**config.mk**
```make
export PLATFORM = asap7
export DESIGN_NAME = instruction_fetch_unit
export DESIGN_NICKNAME = d
export VERILOG_FILES = /design/src/rtl/instruction_fetch_unit.sv
export SDC_FILE = /design/constraint.sdc
export NUM_CORES = 1
export LEC_CHECK = 0
export BUFFER_PORTS_ARGS = -buffer_cell BUFx2_ASAP7_75t_R
export CORE_ASPECT_RATIO = 0.6
export CORE_MARGIN = 1.2
export CORE_UTILIZATION = 40
export CORNER = WC
export DETAILED_ROUTE_END_ITERATION = 8
export GPL_TIMING_DRIVEN = 0
export PLACE_DENSITY = 0.72
export SYNTH_ARGS = -nofsm -noshare
export SYNTH_HDL_FRONTEND = slang
export SYNTH_SLANG_ARGS = --single-unit
```
**constraint.sdc**
```tcl
# times in ps, capacitances in fF
create_clock -name clk -period 450 [get_ports clk]
set_input_delay 45 -clock clk [delete_from_list [all_inputs] [get_ports clk]]
set_output_delay 45 -clock clk [all_outputs]
set_load 1 [all_outputs]
```
**src/rtl/instruction_fetch_unit.sv**
```systemverilog
// Fetch stage: owns the PC, runs a variable-latency req/ack read to instruction
// memory, hands the word to decode and stalls the controller until it arrives.
module instruction_fetch_unit #(
   parameter int unsigned            ADDR_WIDTH     = 32,
   parameter int unsigned            INST_WIDTH     = 32,
   parameter logic [ADDR_WIDTH-1:0]  RESET_PC       = '0,
   parameter int unsigned            TIMEOUT_CYCLES = 255
) (
   input  logic                  clk,
   input  logic                  reset,
   input  logic                  fetch_RequestState,
   input  logic                  fetch_ReceiveState,
   input  logic                  writebackState,
   input  logic                  pcUpdateValid,
   input  logic [ADDR_WIDTH-1:0] pcUpdateTarget,
   output logic                  mem_req,
   output logic [ADDR_WIDTH-1:0] mem_addr,
   input  logic                  mem_ack,
   input  logic [INST_WIDTH-1:0] mem_rdata,
   output logic [INST_WIDTH-1:0] instruction,
   output logic                  instructionValid,
   output logic [ADDR_WIDTH-1:0] pc,
   output logic                  fetchStall,
   output logic                  fetchFault
);

   localparam int unsigned     CNT_W    = (TIMEOUT_CYCLES < 2) ? 1 : $clog2(TIMEOUT_CYCLES + 1);
   localparam logic [CNT_W-1:0] CNT_LAST = CNT_W'(TIMEOUT_CYCLES - 1);

   typedef enum logic [1:0] {
      S_IDLE,
      S_REQ,
      S_DONE
   } state_e;

   state_e                  state_q;
   logic                    mem_req_q;
   logic [CNT_W-1:0]        cnt_q;
   logic [INST_WIDTH-1:0]   buffer_q;
   logic [INST_WIDTH-1:0]   instr_q;
   logic                    valid_q;
   logic                    fault_q;
   logic [ADDR_WIDTH-1:0]   pc_q, pc_d;
   logic                    started_q, started_d;
   logic                    wb_fault;
   logic                    wb_clear_valid;

   // Writeback-time PC update. The controller resets into writeback, so the
   // first writeback after reset only arms the unit and must not advance pc.
   always_comb begin
      // NOTE: every signal gets a default first so no path leaves it unassigned (no latch).
      pc_d           = pc_q;
      started_d      = started_q;
      wb_fault       = 1'b0;
      wb_clear_valid = 1'b0;
      if (writebackState) begin
         if (!started_q) begin
            started_d = 1'b1;
         end else begin
            wb_clear_valid = 1'b1;
            if (!pcUpdateValid) begin
               pc_d = pc_q + ADDR_WIDTH'(4);
            end else if (pcUpdateTarget[1:0] == 2'b00) begin
               pc_d = pcUpdateTarget;
            end else begin
               wb_fault = 1'b1;
            end
         end
      end
   end

   always_ff @(posedge clk or negedge reset) begin
      if (!reset) begin
         state_q   <= S_IDLE;
         mem_req_q <= 1'b0;
         cnt_q     <= '0;
         buffer_q  <= '0;
         instr_q   <= '0;
         valid_q   <= 1'b0;
         fault_q   <= 1'b0;
         pc_q      <= RESET_PC;
         started_q <= 1'b0;
      end else begin
         // NOTE: non-blocking assignments so every register samples pre-edge values.
         pc_q      <= pc_d;
         started_q <= started_d;
         if (wb_fault) fault_q <= 1'b1;

         unique case (state_q)
            S_IDLE: begin
               cnt_q <= '0;
               if (fetch_RequestState && !fault_q) begin
                  state_q   <= S_REQ;
                  mem_req_q <= 1'b1;
               end
            end
            S_REQ: begin
               if (mem_ack) begin
                  buffer_q  <= mem_rdata;
                  state_q   <= S_DONE;
                  mem_req_q <= 1'b0;
               end else if (cnt_q == CNT_LAST) begin
                  fault_q   <= 1'b1;
                  state_q   <= S_IDLE;
                  mem_req_q <= 1'b0;
               end else begin
                  cnt_q <= cnt_q + CNT_W'(1);
               end
            end
            S_DONE: begin
               if (fetch_ReceiveState) begin
                  instr_q <= buffer_q;
                  valid_q <= 1'b1;
                  state_q <= S_IDLE;
               end
            end
            default: state_q <= S_IDLE;
         endcase

         // A writeback invalidates the word even if it coincides with a receive.
         if (wb_clear_valid) valid_q <= 1'b0;
      end
   end

   assign mem_req          = mem_req_q;
   assign mem_addr         = pc_q;
   assign pc               = pc_q;
   assign instruction      = instr_q;
   assign instructionValid = valid_q;
   assign fetchFault       = fault_q;
   // An idle unit (including a faulted one) never satisfies receive, so the core halts.
   assign fetchStall       = fetch_ReceiveState && (state_q != S_DONE);

endmodule
```
* Word-level counts from Yosys, hierarchy flattened
Cells that the tools add are included.
** Word-level totals
- Flip-flop bits (word level) :: 110
- Latch bits :: 0
- RAM bits :: 0
- Bits in read-only memories :: 0
- Input bits :: 71
- Output and inout port bits :: 100
- Memories kept :: 0
** Operators by class
- Add/sub/neg operators :: 2
- Multiply operators :: 0
- Div/mod/pow operators :: 0
- $lt $le $gt $ge :: 0
- Equality and inequality tests :: 10
- Shifts and indexed selects :: 0
- Mux-type cells :: 27
- Bitwise operators :: 0
- Reduce and logical (&&, ||, !) cells :: 15
** Operators with widths (number)
- two-way mux 32 bit :: 2
- adder 32 x 3 -> 32 bit, second input constant :: 1
- two-way mux 1 bit :: 16
- two-way mux 8 bit :: 2
- one-hot mux 8 bit (2 select lines) :: 1
- AND reduction 3 bit :: 4
- != test 2 bit, second input constant :: 5
- adder 8 x 1 -> 8 bit, second input constant :: 1
- equality test 8 bit, second input constant :: 1
- two-way mux 2 bit :: 4
- one-hot mux 2 bit (3 select lines) :: 1
- AND reduction 2 bit :: 3
- nonzero test 2 bit :: 3
- logical NOT 2 bit :: 2
- != test 3 bit, second input constant :: 1
- equality test 2 x 1 -> 1 bit, second input constant :: 1
- equality test 2 bit, second input constant :: 1
- logical AND 1 bit :: 2
- != test 2 x 1 -> 1 bit, second input constant :: 1
- one-hot mux 1 bit (2 select lines) :: 1
- logical NOT 1 bit :: 1

* Longest topological paths before layout
Gate-level depths: netlist (run 1).
- Depth after elaboration :: 9
- Mapped depth :: 8
- Mapped depth without buffers :: 5

* Worst setup path after synthesis (run 1)
OpenSTA, ideal clock, no wires.
- Path kind :: register to register
- From :: reg pc_q[2], in the netlist mem_addr[2]
- To :: reg pc_q[26], in the netlist mem_addr[26]
- Library setup time :: 10.6 ps
- Arrival time :: 471.1 ps
- Setup slack :: -31.6 ps
- Stages on the path, launching flop included :: 9
- Period minus slack after synthesis :: 481.6 ps
- Cell sequence :: DFFASRHQNx1 OR4x1 BUFx6f OR4x1 BUFx6f OR4x1 AO21x1 OA211x2 BUFx6f
** Between the ends
- Word-level cells in the longest chain between the ends :: 2
** Ends and longest elaborated chain
- start, declared :: RTL line 43 : logic [ADDR_WIDTH-1:0] pc_q, pc_d;
- start signal, assigned :: RTL line 85 : pc_q <= pc_d;
- adder 32 x 3 -> 32 bit :: RTL line 62 : pc_d = pc_q + ADDR_WIDTH'(4);
- two-way mux 32 bit :: RTL line 61 : if (!pcUpdateValid) begin
No other way between the ends.
A chain may end at the register's enable or synchronous reset.

* Worst setup path after layout (run 1)
- From :: reg pc_q[11], in the netlist mem_addr[11]
- To :: reg pc_q[26], in the netlist mem_addr[26]
Same word-level chain as after synthesis.

==> flow_summary_export.csv, run 1 <==
group,metric,value,unit
status,outcome,"finished, violations left",
status,violations,"setup timing",
floorplan,rows,41,
cts,cts_buffer_depth,2,
routing,drc,0,
sta,hold_viol,0,
yosys,ys_ff_latch,110,
run,drv_cap,0,
worst_hold_path,hold_path_class,"in2reg",
cells_and_area,layout_commonest_cell,"BUFx2",
sta,worst_slack,-7.113,ps
setup_path,cp-end-kind,"flip-flop",
floorplan,num_io_pins,171,
floorplan,core-area,206.8,sq um
floorplan,dieWidth,21.15,microns
yosys,synthCells,606,
yosys,synth_area_leaders,"DFFASRHQNx1 (49%), AO21x1 (7.0%), BUFx2 (5.4%)",
setup_path,cp.arrival,558,ps
cells_and_area,final_nets,1095,
cts,cts.sinks,110,
sta,rsz0062_at_grt,"true",
cells_and_area,final_cell_mix,"BUFx2 (353), DFFASRHQNx1 (110), TIEHIx1 (110), INVx1 (89), AO21x1 (68)",
global_route,overflow,0,
cts,clk_latency,102,ps
global_route,grt_pass1_wl,3.394,mm
routing,drt_iter0_markers,172,
yosys,synth_cell_types,37,
routing,wl_m2,869,microns
cells_and_area,syn2layout_area_growth,37.75,%
setup_path,cp_max_fo,4,
sta,fin_crit_sh,1.016,
routing,routedWlPerCell,1.958,microns
cts,cts_tree,"built",
setup_path,cp-start-kind,"flip-flop",
routing,highest_layer,"M5",
setup_path,critPathKind,"reg2reg",
cts,clockRootBuffer,"BUFx4",
yosys,ys.flop_type,"DFFASRHQNx1",
pwr,vdd_drop_max,3799,uV
floorplan,start_util,0.4080,
sta,min_period,457.1,ps
global_route,grt_pass1_vias,6726,
sta,max_freq,2188,MHz
yosys,synth_area,84.39,sq um
sta,setup_viol,3,
sta,fin_skew,9.130,ps
routing,vias,7308,
routing,drt_wl_total,2.175,mm
cts,path_clk_slew,46,ps
sta,worst_slew_pin_slew,163.6,ps
pwr,power,0.0007920,W
cells_and_area,num_antenna_cells,0,
routing,ant_nets,0,
placement,place.gp.congestion,0.5452,
yosys,yosysWarnings,1,
cells_and_area,drive_above_1_share,0.4422,
sta,setup_tns,-11.26,ps
sta,slew_violations,0,
floorplan,die-area,288.7,sq um
setup_path,cp.required,551,ps
yosys,synth_top_area_share,0.4941,
pwr,p_leak,1124,nW
yosys,synthArstFlopShare,1.000,
yosys,synth.yosys.seq_area_share,0.4941,
floorplan,die_h,13.65,microns
placement,portBuffers,169,
pwr,power_density,6813,mW/mm^2
routing,m4_length,259,microns
routing,drtPass1Iterations,4,
yosys,syn_avg_cell_area,0.1393,sq um
placement,dp.final_hpwl,1.624,mm
cts,cts_made_buffers,9,
cts,cts-htree-levels,3,
routing,m3_length,934,microns
sta,slew_headroom,0.4887,
global_route,grt_max_degree,48,
global_route,grt_usage,0.09197,
yosys,yosysTopAreaCell,"DFFASRHQNx1",
routing,viasPerCell,6.578,
-- state kept, by name, summed over array words and instances, names as in the netlist --
signal            cells
mem_addr             32
instructionValid      1
instruction          32
buffer_q             32
cnt_q                 8
mem_req               1
fetchFault            1
started_q             1
state_q               2
-- metrics by stage --
stage,hold slack [ps],util,area [sq um],instances,setup WS (ps)
4_1_cts,1.058,0.5594,115.7,1104,-13.49
6_report,7.678,0.5620,116.2,1111,-7.113
2_1_floorplan,16.75,-,89.22,715,-27.59
5_1_grt,1.396,0.5620,116.2,1111,-16.69
3_5_place_dp,63.09,0.5063,104.7,968,-48.13
3_3_place_gp,79.76,0.5025,103.9,966,-45.86
-- synth_stat cells, drive strengths merged (8+ instances only) --
| library cell | instances |
|---|---|
| AND3 | 11 |
| AO21 | 68 |
| AO22 | 8 |
| AO32 | 10 |
| BUF | 68 |
| DFFASRHQN | 110 |
| INV | 90 |
| NAND2 | 38 |
| NOR2 | 50 |
| OA21 | 43 |
| OAI21 | 15 |
| OR2 | 9 |
| OR3 | 20 |
| OR4 | 21 |
-- where the power goes --
part / switching (W) / total [W] / internal, W
sequential: 0.0000445 / 0.000357 / 0.000312
clock: 0.0000780 / 0.000131 / 0.0000525
combinational: 0.000132 / 0.000305 / 0.000172
total: 0.000254 / 0.000792 / 0.000537
-- layer usage --
| layer | vias to the layer above | track usage |
|---|---|---|
| M4 | 130 | 0.03490 |
| M2 | 3919 | 0.2288 |
| M7 | - | 0 |
| M3 | 549 | 0.1598 |
| M1 | 2710 | - |
| M6 | 0 | 0 |
| M5 | 0 | 0.03053 |
-- repair_timing --
action,in CTS,in global routing
setup endpoints to repair,34,41
hold buffers,102,0
resized for setup,2,4
hold endpoints to repair,87,0
setup buffers,18,8
pin swaps,2,4
-- kinds of logic (layout without fill, tap and decap cells) --
group                     after synthesis  after routing  synth area share
DFF                                   110            110            0.4941
buffers and inverters                 158            472            0.1087
AOI/OAI and AO/OA                     166            166            0.2059
xor gates and xnor gates                4              4          0.007775
and+or+nand+nor                       167            167            0.1830
other                                   1            110         0.0005183
-- worst paths after layout --
| kind | endpoint | slack [ps] | depth (start not counted) | startpoint |
|---|---|---|---|---|
| max reg2reg | mem_addr[26] | -7 | 7 | mem_addr[11] |
| min in group asynchronous | buffer_q[22] | 9 | 4 | reset |
| max in group asynchronous | mem_addr[31] | 355 | 4 | reset |
| max | mem_addr[26] | -7 | 7 | mem_addr[11] |
| min | started_q | 8 | 4 | writebackState |
| min reg2reg | instructionValid | 83 | 1 | instructionValid |
-- worst max-delay path, cell delays in order (launching register included) --
cell         delay (ps)
DFFASRHQNx1         119
OR4x1                71
OR4x1                63
BUFx6f               33
OR4x1                57
AO21x1               32
OA211x2              54
BUFx6f               27
-- final cells by class --
class | count | area [sq um]
Clock buffer | 12 | 1.473
Tap cell | 82 | 2.391
Buffer | 67 | 5.190
Tie cell | 110 | 4.811
Timing Repair Buffer | 299 | 22.56
Fill cell | 1141 | 90.59
Clock inverter | 4 | 0.6415
Multi-Input combinational cell | 337 | 33.53
Sequential cell | 110 | 41.70
Inverter | 90 | 3.951
Note: power is estimated with default switching activity, not from simulation.
==> run 2, diff against run 1 <==
Settings changed: CORE_UTILIZATION 40 to 41, PLACE_DENSITY 0.72 to 0.73.
==> run 2 against run 1 <==
Effect of this change: the run still ends with setup timing unresolved; count of clock-buffer cells in the layout shrank 2; global-route usage grew 0.065 points; clock power is 9.9% lower; final area hardly changed; die area fell by 2.1%; critical path type unchanged; critical endpoint is now mem_addr[31]; largest power group unchanged.
==> flow_summary_export.csv, run 2 (synthesis results as in run 1) <==
group,metric,value,unit
cells_and_area,syn2layout_area_growth,37.80,%
floorplan,start_util,0.4231,
worst_hold_path,hold_path_class,"in2reg",
setup_path,crit_top_cell,"OR4x1",
cells_and_area,final_nets,1095,
sta,slew_headroom,0.6116,
setup_path,r2r_end,"mem_addr[31]",
setup_path,cp-end-kind,"flip-flop",
cells_and_area,num_antenna_cells,0,
routing,routedWlPerCell,1.968,microns
sta,fin_skew,8.424,ps
sta,slew_violations,0,
floorplan,die-area,282.7,sq um
cells_and_area,layout_commonest_cell,"BUFx2",
setup_path,r2r_start,"mem_addr[23]",
setup_path,critPathKind,"reg2reg",
routing,ant_nets,0,
status,outcome,"finished, violations left",
global_route,grt_max_degree,48,
sta,worst_slack,-17.40,ps
sta,min_period,467.4,ps
routing,drc,0,
sta,max_freq,2139,MHz
floorplan,core-area,199.5,sq um
sta,setup_tns,-28.16,ps
run,drv_cap,0,
setup_path,reg2reg_slack,-17,ps
pwr,power_density,6687,mW/mm^2
sta,setup_viol,3,
pwr,vdd_drop_max,3444,uV
setup_path,cp_max_fo,5,
cts,path_clk_slew,50,ps
pwr,power,0.0007776,W
floorplan,rows,40,
sta,worst_slew_pin_slew,124.3,ps
placement,portBuffers,169,
sta,rsz0062_at_grt,"true",
pwr,p_leak,1122,nW
setup_path,cp_cell_sequence,"OR4x1 -> OR5x1 -> OR4x1 -> XNOR2x2 -> AO221x1",
cells_and_area,final_cell_mix,"BUFx2 (355), DFFASRHQNx1 (110), TIEHIx1 (110), INVx1 (89), AO21x1 (68)",
cells_and_area,drive_above_1_share,0.4436,
setup_path,crit_start,"mem_addr[23]",
setup_path,cp_slowest_cell,"DFFASRHQNx1",
placement,place.gp.congestion,0.5645,
routing,m4_length,301,microns
global_route,grt_pass1_vias,6612,
routing,drt_iter0_markers,253,
cts,cts_tree,"built",
routing,drtPass1Iterations,4,
setup_path,cpPeakStageDelay,127,ps
global_route,overflow,0,
cts,cts.sinks,110,
setup_path,cp-start-kind,"flip-flop",
cts,clk_latency,103,ps
global_route,grt_usage,0.09261,
global_route,grt_pass1_wl,3.309,mm
cts,cts-htree-levels,3,
setup_path,crit_end,"mem_addr[31]",
status,violations,"setup timing",
routing,viasPerCell,6.718,
cells_and_area,num-fill-cells,1059,
placement,dp.final_hpwl,1.612,mm
routing,m3_length,900,microns
setup_path,cp.arrival,543,ps
sta,hold_viol,0,
floorplan,dieWidth,20.92,microns
floorplan,die_h,13.51,microns
cts,clockRootBuffer,"BUFx4",
routing,vias,7444,
floorplan,num_io_pins,171,
setup_path,ff2ff_path_depth,5,
setup_path,cp.required,525,ps
routing,drt_wl_total,2.180,mm
cts,cts_buffer_depth,2,
cts,cts_made_buffers,9,
sta,fin_crit_sh,1.039,
routing,wl_m2,854,microns
## run 2: cell types whose count changed in the layout (fill, tap and decap cells not counted), sizes merged
| cell | delta |
|---|---|
| BUF | -2 |
| CKINVDC | +1 |
## run 2: repair_timing
item,in CTS,in global routing
setup buffers,17,9
endpoints found under the setup margin,37,43
hold buffers,103,0
pin swaps,9,6
resized for setup,7,5
endpoints found under the hold margin,125,0
## run 2: worst min path at each step
stage,startpoint,endpoint,slack (ps),cells past startpoint
floorplan,reset,buffer_q[0],17,0
global placement,pcUpdateTarget[7],mem_addr[7],80,3
detailed placement,reset,instruction[19],55,1
CTS,writebackState,started_q,1,4
global route,writebackState,started_q,0.2,4
finish,writebackState,started_q,7,4
## run 2: per-layer routing
layer	GRT usage	vias to the layer above	part of all wire
M1	-	2708	-
M2	0.2321	3952	0.39
M3	0.1559	633	0.41
M4	0.03832	149	0.14
M5	0.03490	2	0.056
M6	0	0	0.00046
M7	0	-	0
## run 2: critical path: cells and delay by family (launching register included)
kind             cells  cell delay [ps]
XOR/XNOR             1               49
AO/OA/AOI/OAI        1               35
AND/OR/NAND/NOR      3              228
flip-flops           1              127
## run 2: final cells by class
type | instances | area [sq um] | share of cell area
timing repair buffer | 300 | 22.79 | 0.1960
clock buffer | 10 | 1.094 | 0.009403
inverter | 90 | 3.951 | 0.03398
clock inverter | 5 | 0.9185 | 0.007899
buffer | 66 | 5.045 | 0.04338
tap | 80 | 2.333 | 0.02006
multi-input combinational | 337 | 33.65 | 0.2894
sequential | 110 | 41.70 | 0.3586
tie | 110 | 4.811 | 0.04137
## run 2: power by group
group / switching, W / leakage, nW / internal, W
combinational: 0.000129 / 833 / 0.000171
clock: 0.0000781 / 26.5 / 0.0000402
sequential: 0.0000462 / 262 / 0.000312
## run 2: metrics by stage
step	hold WS (ps)	util	worst slack (ps)	cells	instance area, sq um
finish	7.267	0.5830	-17.40	1108	116.3
detailed placement	55.23	0.5254	-46.44	966	104.8
global placement	80.00	0.5208	-45.46	964	103.9
global route	0.1920	0.5830	-17.87	1108	116.3
floorplan	16.75	-	-27.59	715	89.22
CTS	0.9539	0.5800	-11.07	1100	115.7
